==> config.mk <==
export PLATFORM = asap7
export DESIGN_NAME = digit_scan_debouncer
export DESIGN_NICKNAME = d
export VERILOG_FILES = /design/src/rtl/digit_scan_debouncer.sv
export SDC_FILE = /design/constraint.sdc
export NUM_CORES = 1
export LEC_CHECK = 0
export BUFFER_PORTS_ARGS = -buffer_cell BUFx2_ASAP7_75t_R
export CORE_MARGIN = 3
export CORE_UTILIZATION = 30
export CORNER = BC
export DETAILED_ROUTE_END_ITERATION = 8
export SYNTH_ARGS = -nofsm -noshare
export SYNTH_HDL_FRONTEND = slang
export SYNTH_SLANG_ARGS = --single-unit
==> constraint.sdc <==
# times in ps, capacitances in fF
create_clock -name CLK -period 733 [get_ports CLK]
set_input_delay 36.65 -clock CLK [delete_from_list [all_inputs] [get_ports CLK]]
set_output_delay 36.65 -clock CLK [all_outputs]
set_load 5 [all_outputs]
==> src/rtl/digit_scan_debouncer.sv <==
// Time-multiplexed input scanner: a prescaled pointer walks N_CH lines, each line
// gets its own debounce counter, and a 0->1 stable transition emits KEY_VALID/KEY_CODE.
module digit_scan_debouncer #(
    parameter int N_CH = 12,
    parameter int DIV  = 3,
    parameter int DEB  = 4,
    localparam int CW  = (N_CH > 1) ? $clog2(N_CH) : 1
) (
    input  logic            CLK,
    input  logic            RST,
    input  logic            EN,
    input  logic            HOLD,
    input  logic [N_CH-1:0] Din,
    output logic            Dout,
    output logic [CW-1:0]   SEL,
    output logic [N_CH-1:0] PRESSED,
    output logic            KEY_VALID,
    output logic [CW-1:0]   KEY_CODE
);

    localparam int PW = (DIV > 1) ? $clog2(DIV) : 1;
    localparam int DW = $clog2(DEB) + 1;
    localparam logic [PW-1:0] P_LAST = PW'(DIV - 1);
    localparam logic [CW-1:0] S_LAST = CW'(N_CH - 1);
    localparam logic [DW-1:0] D_LAST = DW'(DEB - 1);

    logic [PW-1:0]   pcnt_r;
    logic [CW-1:0]   sel_r;
    logic [N_CH-1:0] pressed_r;
    logic [DW-1:0]   dcnt_r [N_CH];
    logic            key_valid_r;
    logic [CW-1:0]   key_code_r;

    logic            tick_s;
    logic            sample_s;
    logic            differ_s;
    logic            flip_s;
    logic            press_s;
    logic [DW-1:0]   dcnt_cur_s;
    logic [DW-1:0]   dcnt_next_s;
    logic [PW-1:0]   pcnt_next_s;
    logic [CW-1:0]   sel_next_s;

    // Next-state decode for the prescaler, pointer and the selected channel's debouncer
    always_comb begin
        tick_s      = EN && (pcnt_r == P_LAST);
        sample_s    = Din[sel_r];
        dcnt_cur_s  = dcnt_r[sel_r];
        differ_s    = (sample_s != pressed_r[sel_r]);
        flip_s      = 1'b0;
        dcnt_next_s = {DW{1'b0}};
        pcnt_next_s = pcnt_r;
        sel_next_s  = sel_r;

        // A matching sample cancels any partial count, so short glitches leave no trace
        if (!differ_s) begin
            dcnt_next_s = {DW{1'b0}};
        end else if (dcnt_cur_s == D_LAST) begin
            flip_s      = 1'b1;
            dcnt_next_s = {DW{1'b0}};
        end else begin
            dcnt_next_s = dcnt_cur_s + DW'(1);
        end
        press_s = tick_s && flip_s && sample_s;

        if (tick_s) begin
            pcnt_next_s = {PW{1'b0}};
        end else if (EN) begin
            pcnt_next_s = pcnt_r + PW'(1);
        end else begin
            pcnt_next_s = pcnt_r;
        end

        if (!tick_s || HOLD) begin
            sel_next_s = sel_r;
        end else if (sel_r == S_LAST) begin
            sel_next_s = {CW{1'b0}};
        end else begin
            sel_next_s = sel_r + CW'(1);
        end
    end

    // State registers: prescaler, pointer, per-channel debounce and event outputs
    always_ff @(posedge CLK or negedge RST) begin
        if (!RST) begin
            pcnt_r      <= {PW{1'b0}};
            sel_r       <= {CW{1'b0}};
            pressed_r   <= {N_CH{1'b0}};
            key_valid_r <= 1'b0;
            key_code_r  <= {CW{1'b0}};
            for (int i = 0; i < N_CH; i++) begin
                dcnt_r[i] <= {DW{1'b0}};
            end
        end else begin
            pcnt_r      <= pcnt_next_s;
            sel_r       <= sel_next_s;
            key_valid_r <= press_s;
            if (press_s) begin
                key_code_r <= sel_r;
            end
            if (tick_s) begin
                dcnt_r[sel_r] <= dcnt_next_s;
                if (flip_s) begin
                    pressed_r[sel_r] <= sample_s;
                end
            end
        end
    end

    assign Dout      = Din[sel_r];
    assign SEL       = sel_r;
    assign PRESSED   = pressed_r;
    assign KEY_VALID = key_valid_r;
    assign KEY_CODE  = key_code_r;

endmodule

# After elaboration in Yosys (flattened, before gate mapping)
# Cells that the tools add are included.
# word_totals
rom_bits,0
input_bits,16
mem_count,0
out_inout_bits,22
latch_bits,0
ramBits,0
word_cells,58
regBits,59
# op_classes
n_reduce_logical,9
n_eq_ne,4
n_mux,20
magnitude_cmp,4
n_div,0
bitwise,1
addsub,3
multipliers,0
shift,0
# op_table
op,count
$bwmux 36,1
$mux 3,5
$bmux 3 s4,1
$bwmux 12,1
$demux 3 s4,1
$bmux 1 s4,2
$ge 5x5->1 const B,1
$logic_and 1x1->1,5
$lt 4x5->1 const B,1
$lt 5x1->1 const B,1
$mux 1,5
$not 4->5,1
$add 4x1->4 const B,1
$demux 1 s4,1
$eq 4x4->1 const B,1
$ge 4x1->1 const B,1
$mux 2,2
$mux 4,1
$add 3x1->3 const B,1
$eq 3x2->1 const B,1
$add 2x1->2 const B,1
$eq 2x2->1 const B,1
$reduce_and 2->1,1
$reduce_bool 2->1,1
3 further kinds,3

# Depth between registers and ports, before layout
# Gate-level depths: netlist of the first run.
# logic_depth
depth_word,9
mapped_depth,11
depth_no_buf,7

# Worst setup path after synthesis of the first run
# Ideal clock, no wire load.
# synth_timing
path_type,register to register
start,"register sel_r[1], in the netlist SEL[1]"
end,"register pressed_r[0], in the netlist PRESSED[0]"
setup_ps,15.4
t_required_ps,717.6
t_arrival_ps,240.9
setup_slack_ps,476.8
period_less_slack_ps,256.2
path_buffers,4
stages_incl_launch_ff,12
path_cell_list,DFFASRHQNx1 BUFx6f BUFx12f NAND2x1 OA211x2 AO21x1 AOI221x1 OR3x1 OR4x1 BUFx6f BUFx12f OAI22x1
# synth_between
elab_chain_cells,8
word_cells_on_any_way,19
classes_between,order compare: 2; eq/ne: 2; mux: 12; bitwise: 1; reduce/logical: 2
# synth_rtl
item,line,rtl
start: declaration,28,logic [CW-1:0] sel_r;
start signal: assignment,87,sel_r <= {CW{1'b0}};
start signal: assignment,96,sel_r <= sel_next_s;
$not 4->5 (implied by the code),48,dcnt_cur_s = dcnt_r[sel_r];
$bmux 3 s4,48,
$mux 3 (implied by the code) (2 in a row),48,
$eq 3x2->1,58,end else if (dcnt_cur_s == D_LAST) begin
$mux 1,58,
$mux 1,56,if (!differ_s) begin
$reduce_and 2->1 (no line),--,
end signal: assignment,88,pressed_r <= {N_CH{1'b0}};
end signal: indexed assignment,104,pressed_r[sel_r] <= sample_s;
end: declaration,29,logic [N_CH-1:0] pressed_r;
# Parallel ways exist; a longest one is shown, timed or not. The select of a mux whose other input is x is not followed.
# A chain may end at the register's enable or synchronous reset.

# Worst setup path after layout of the first run
# layout_timing
start,"register sel_r[1], in the netlist SEL[1]"
end,"register pressed_r[5], in the netlist PRESSED[5]"
# The elaborated chain is that of the path after synthesis.

==> run metrics, run 1 <==
outcome=complete, no violations; WL final=1160 um; number of routed nets with antenna violations=0; final worst path period need=454.0 ps; Hold Fails Final Rpt=0; Worst Path Arrival=483 ps; Compound-Gate Fraction of Synth Area=0.2494; Initial Util=0.3112; post-detailed-route wirelength per cell=2.121 um; Pleak=31.46 nW; period utilisation layout=0.6193; hold path start=EN; FMAX=2203 MHz; WHS Path Cells=3; Mapped Cells=370; HPWL after DPL=829 um; CP Buf/Inv Count=0; Synth Cell Area=51.40 um2; CP endpoint kind=register; share of the synthesized area in the top cell type=0.4352; relative slew slack=0.2841; Final Setup Violations=0; share of post-route cells with drive strength above 1=0.2892; main combinational cell family by area after synthesis=compound AO/OA/AOI/OAI gates; peak supply drop=0.004201 V; FP Rows=47; Worst Reg-to-Reg Cells=5; CP cell instances=NOR2x1 > AO221x1 > OA222x2 > OR4x1 > OAI22x1; setup repair bufs after CTS=0; Final Max Tran Viols=0; flop2flop setup slack=279 ps; vias in the first global route=3333; GPL Wtd Cong=0.5393; pre-CTS setup slack=290.2 ps; hold crit path type=in2reg; Total GRT Usage=0.03859; Clock Tree Root=BUFx4; fill count=790; Seq/Total Area, Yosys=0.4352; CP max-delay cell=DFFASRHQNx1; XOR/XNOR Fraction of Synth Area=0.01277; syn_area_per_cell=0.1389 um2; Resize count post-CTS=0; TritonRoute pass-1 iters=4; R2R Path End=PRESSED[5]; I/O Buffers=37; DRC viols=0; r2r startpoint=SEL[1]; Layout area overhead=13.13%; Yosys Warn Count=1; critical-path maximum fanout=37; DP Area=56.85 um2; CORE AREA=165.1 um2; Hold EP=pcnt_r[0]; post-synthesis adder-cell area fraction=0; I/O pin cnt=38; startpoint type of the worst setup path=register; Pwr Density=12270 mW/mm2; worst skew pair latency=45 ps; Synth area leaders=DFFASRHQNx1 44%, NAND2x1 9.4%, OA21x2 7.0%; Initial DRC Count=109; Crit path max-delay family=simple AND/OR/NAND/NOR gates; most frequent cell after synthesis=DFFASRHQNx1; Clock Skew=2.423 ps; CTS clk-pin slew, worst paths=14 ps; Yosys cell types=33; largest net degree at the start of global routing=60; Bufs on Longest Clock Path=2; diodes inserted=0; RSZ-0062 raised after global routing=no; synth cell count leaders=59 x DFFASRHQNx1, 55 x NAND2x1, 41 x INVx1; Worst-Margin Slew=229.1 ps; die area=364.4 um2; Post-synth ARST share=1.000; finished layout cell area=58.15 um2; first-pass GRT wire length=1790 um; CTS H-tree lvls=3; CP peak stage delay=130 ps; CTS tree=done; DIE HEIGHT=19.09 um; Yosys top cell by area=DFFASRHQNx1; # nets final=468; drt via density=6.649; Via Count=3637; maxcap violations=0; # hold bufs at CTS=0; Overflow after GRT=0; clock sinks=59; critical path class=reg2reg; Top FF cell, synth=DFFASRHQNx1; Synth Register Bits=59; clock buffer count from CTS=9; chip width=19.09 um; CP Data Required Time=762 ps; Fin Setup TNS=0 ps; simple logic cell fraction of the synthesized area=0.2091; final worst setup slack=279.0 ps
-- stage by stage --
| stage | power (mW) | util | hold slack [ps] | instances |
|---|---|---|---|---|
| 3_3_place_gp | 0.6314 | 0.3442 | 38.41 | 535 |
| 4_1_cts | 0.7151 | 0.3521 | 13.03 | 547 |
| 2_1_floorplan | 0.6043 | - | 19.75 | 428 |
| 5_1_grt | 0.7406 | 0.3521 | 12.82 | 547 |
| 3_5_place_dp | 0.6334 | 0.3442 | 38.79 | 535 |
| 6_report | 0.7136 | 0.3521 | 14.21 | 547 |
-- registers in the layout, summed over array words and instances (netlist names) --
| name | count |
|---|---|
| dcnt_r | 36 |
| PRESSED | 12 |
| KEY_CODE | 4 |
| SEL | 4 |
| pcnt_r | 2 |
| KEY_VALID | 1 |
-- routing by layer --
| metal | routed length [um] | track usage |
|---|---|---|
| M6 | 0 | 0 |
| M2 | 486 | 0.09012 |
| M4 | 98 | 0.01257 |
| M5 | 27 | 0.009819 |
| M3 | 547 | 0.07457 |
| M7 | 0 | 0 |
-- layout make-up --
class / count / area, um2 / area share
Multi-Input combinational cell: 239 / 24.22 / 0.4165
Sequential cell: 59 / 22.37 / 0.3847
Timing Repair Buffer: 38 / 2.785 / 0.04789
Tap cell: 94 / 2.741 / 0.04714
Tie cell: 59 / 2.581 / 0.04438
Inverter: 46 / 2.158 / 0.03711
Clock buffer: 12 / 1.298 / 0.02232
-- report_power, final --
part	leakage, nW	internal, mW	switching, mW
clock	1.00	0.0418	0.0396
sequential	7.19	0.166	0.0463
combinational	23.3	0.173	0.247
total	31.5	0.381	0.333
-- worst register-to-register path, stage delays in order (launching register included) --
cell         delay [ps]
DFFASRHQNx1         130
NOR2x1              124
AO221x1              45
OA222x2              26
OR4x1                78
OAI22x1              35
-- worst max path at each step --
stage	cells past startpoint	startpoint	to
final	5	SEL[1]	PRESSED[5]
after global routing	5	SEL[1]	PRESSED[6]
after CTS	5	SEL[1]	PRESSED[5]
after detailed placement	5	SEL[1]	PRESSED[5]
after global placement	5	SEL[1]	PRESSED[10]
after floorplan	11	SEL[1]	PRESSED[0]
-- cell usage in the layout, fill, tap and decap left out, drive strengths merged --
| cell type | count |
|---|---|
| OA222 | 1 |
| INV | 46 |
| DFFASRHQN | 59 |
| TIEHI | 59 |
| XOR2 | 1 |
| OR2 | 1 |
| OA21 | 35 |
| NOR2 | 18 |
| OR5 | 1 |
| OAI22 | 12 |
| XNOR2 | 3 |
| BUF | 50 |
| NAND2 | 55 |
| AO21 | 41 |
| AND4 | 12 |
| AO221 | 3 |
| AND3 | 8 |
| OR3 | 7 |
| NOR3 | 1 |
| AOI221 | 4 |
| AND2 | 13 |
| OA211 | 21 |
| OR4 | 2 |
-- cells by family (layout without fill, tap and decap cells) --
kind of cell           count (synthesis)  after routing
flip-flops                            59             59
AND/OR/NAND/NOR                      118            118
buffers and inverters                 71             96
other                                  1             59
AO/OA/AOI/OAI                        117            117
XOR/XNOR                               4              4
No activity file was read; power rests on OpenSTA's default activity.
==> run 2: changes to the inputs <==
ABC_AREA = 1   (was default)
clock period = 420 ps   (was 733 ps; I/O delays follow)
==> run 2 against run 1 <==
Total power rose by 130%. Clock power rose by 110%. Via count rose by 9.3%. Global-route usage rose by 0.079 points. Setup slack got worse by 210 ps. Sequential share of layout area fell by 5.4 points. Synthesized cell count rose by 18%. Register-to-register slack got worse by 210 ps. Non-clock buffer count rose by 5. Flip-flop and latch count did not move. Wire length rose by 12%. Critical path type unchanged.
==> run metrics, run 2 <==
outcome=complete, no violations (unchanged); relative slew slack=0.3403 (was 0.2841); I/O pin cnt=38 (unchanged); setup repair bufs after CTS=0 (unchanged); CP Data Required Time=460 ps (was 762 ps); Clock Skew=3.848 ps (was 2.423 ps); CTS H-tree lvls=3 (unchanged); commonest non-fill, non-tap cells in the layout=63 x NOR2x1, 59 x DFFASRHQNx1, 59 x TIEHIx1 (was 59 x DFFASRHQNx1, 59 x TIEHIx1, 55 x NAND2x1); final worst setup slack=67.88 ps (was 279.0 ps); FP Rows=51 (was 47); syn_area_per_cell=0.1370 um2 (was 0.1389 um2); Layout area overhead=12.61% (was 13.13%); Top FF cell, synth=DFFASRHQNx1 (unchanged); WHS Path Cells=4 (was 3); Worst Reg-to-Reg Cells=11 (was 5); first-pass GRT wire length=2021 um (was 1790 um); Worst Path Arrival=392 ps (was 483 ps); Fin Setup TNS=0 ps (unchanged); critical path class=reg2reg (unchanged); final worst path period need=352.1 ps (was 454.0 ps); chip width=20.15 um (was 19.09 um); Post-synth ARST share=1.000 (unchanged); diodes inserted=0 (unchanged); DIE HEIGHT=20.15 um (was 19.09 um); pre-CTS setup slack=88.69 ps (was 290.2 ps); Mapped Cells=438 (was 370); Worst-Margin Slew=211.1 ps (was 229.1 ps); DRC viols=0 (unchanged); Initial DRC Count=40 (was 109); Overflow after GRT=0 (unchanged); number of routed nets with antenna violations=0 (unchanged); r2r startpoint=SEL[0] (was SEL[1]); die area=405.8 um2 (was 364.4 um2); fill count=936 (was 790); Seq/Total Area, Yosys=0.3726 (was 0.4352); vias in the first global route=3684 (was 3333); max reg flops=36 (unchanged); most frequent cell after synthesis=NOR2x1 (was DFFASRHQNx1); synth cell count leaders=63 x NOR2x1, 59 x DFFASRHQNx1, 55 x AOI21x1 (was 59 x DFFASRHQNx1, 55 x NAND2x1, 41 x INVx1); period utilisation layout=0.8384 (was 0.6193); M2 WL=579 um (was 486 um); I/O Buffers=37 (unchanged); Clock Tree Root=BUFx4 (unchanged); overall power=1.631 mW (was 713.6 uW); Final Setup Violations=0 (unchanged); drt via density=6.271 (was 6.649); Final Max Tran Viols=0 (unchanged); post-detailed-route wirelength per cell=2.046 um (was 2.121 um); CTS clk-pin slew, worst paths=16 ps (was 14 ps); CP max-delay cell=NOR2x2 (was DFFASRHQNx1); Yosys cell types=30 (was 33); Via Count=3976 (was 3637); Pwr Density=24130 mW/mm2 (was 12270 mW/mm2); # nets final=545 (was 468); Yosys top cell by area=DFFASRHQNx1 (unchanged); Hold Fails Final Rpt=0 (unchanged); maxcap violations=0 (unchanged); clock buffer count from CTS=9 (unchanged); CP endpoint kind=register (unchanged); CTS tree=done (unchanged); Synth Register Bits=59 (unchanged); worst skew pair latency=47 ps (was 45 ps); peak supply drop=0.009132 V (was 0.004201 V); Worst Setup SP=SEL[0] (was SEL[1]); GPL Wtd Cong=0.5432 (was 0.5393); RSZ-0062 raised after global routing=no (unchanged); TritonRoute pass-1 iters=4 (unchanged); Crit path depth=11 (was 5); Initial Util=0.3093 (was 0.3112); share of post-route cells with drive strength above 1=0.2331 (was 0.2892); CP Buf/Inv Count=2 (was 0); Synth Cell Area=60.03 um2 (was 51.40 um2); HPWL after DPL=1005 um (was 829 um); hold path start=EN (unchanged); CP peak stage delay=52 ps (was 130 ps); clock sinks=59 (unchanged); Bufs on Longest Clock Path=2 (unchanged); M4 WL=98 um (unchanged); startpoint type of the worst setup path=register (unchanged); CORE AREA=194.1 um2 (was 165.1 um2); most common cell after layout, fill and taps aside=NOR2x1; Crit path max-delay family=simple AND/OR/NAND/NOR gates (unchanged); hold crit path type=in2reg (unchanged); WL final=1297 um (was 1160 um); share of the synthesized area in the top cell type=0.3726 (was 0.4352); Synth area leaders=DFFASRHQNx1 37%, AOI21x1 11%, NOR2x1 9.2% (was DFFASRHQNx1 44%, NAND2x1 9.4%, OA21x2 7.0%); largest register by flop count=dcnt_r (unchanged); Pleak=35.43 nW (was 31.46 nW); FMAX=2840 MHz (was 2203 MHz); largest net degree at the start of global routing=60 (unchanged); Yosys Warn Count=1 (unchanged); CP cell instances=BUFx3 > INVx5 > NOR2x1 > OAI21x1 > AOI21x1 > NOR3x2 > NOR2x2 > NAND2x2 > NOR2x2 > NAND2x1 > OAI21x1 (was NOR2x1 > AO221x1 > OA222x2 > OR4x1 > OAI22x1); M3 WL=597 um (was 547 um); Total GRT Usage=0.03938 (was 0.03859); critical-path maximum fanout=32 (was 37)
==> run 2: cells by family (layout without fill, tap and decap cells) <==
logic type,after synthesis,in the layout,share of synthesized area
buffers and inverters,81,117,0.09497
xor gates and xnor gates,2,2,0.005344
other,1,59,0.0007287
AOI/OAI and AO/OA,122,122,0.2303
DFF,59,59,0.3726
and+or+nand+nor,173,173,0.2961
==> run 2: layout make-up <==
type / count / area, um2 / share of cell area
clock inverter: 1 / 0.07290 / 0.001079
inverter: 60 / 2.799 / 0.04142
timing repair buffer: 43 / 3.208 / 0.04745
tap: 102 / 2.974 / 0.04400
tie: 59 / 2.581 / 0.03818
clock buffer: 13 / 1.677 / 0.02481
sequential: 59 / 22.37 / 0.3309
multi-input combinational: 297 / 31.92 / 0.4722
==> run 2: path summary, 6_finish.rpt <==
path,slack (ps),endpoint
worst min register to register,38,KEY_CODE[0]
worst max register to register,68,KEY_CODE[3]
min in group asynchronous,11,dcnt_r[32]
worst max-delay path,68,KEY_CODE[3]
worst min-delay path,3,pcnt_r[1]
max in group asynchronous,365,SEL[3]
==> run 2: routing by layer <==
metal,GRT usage,vias to the layer above,share of wire
M7,0,-,0
M6,0,0,0
M5,0.009313,0,0.016
M4,0.01508,23,0.076
M3,0.07207,159,0.46
M2,0.09551,2287,0.45
M1,-,1507,-
==> run 2: power breakdown <==
part / switching [mW] / internal (mW) / leakage (nW)
Sequential: 0.0658 / 0.310 / 7.20
Clock: 0.0753 / 0.0998 / 1.42
Combinational: 0.768 / 0.312 / 26.8
==> run 2: through the flow <==
stage | utilization | hold slack (ps) | cells | cell area (um2)
after global routing | 0.3483 | 0.1914 | 634 | 67.59
after detailed placement | 0.3389 | 38.43 | 619 | 65.77
after CTS | 0.3483 | 2.732 | 634 | 67.59
after floorplan | - | 4.097 | 496 | 62.56
final | 0.3483 | 3.114 | 634 | 67.59
after global placement | 0.3389 | 38.14 | 619 | 65.77
==> run 2: tightest hold or removal path, cell delays in order <==
cell and delay (ps):
BUFx2 10, BUFx2 14, NAND2x1 10, AOI21x1 7
==> run 2: timing repair <==
action	4_1_cts	5_1_grt
resized for setup	0	0
hold buffers	1	0
endpoints found under the hold margin	2	0
endpoints found under the setup margin	0	0
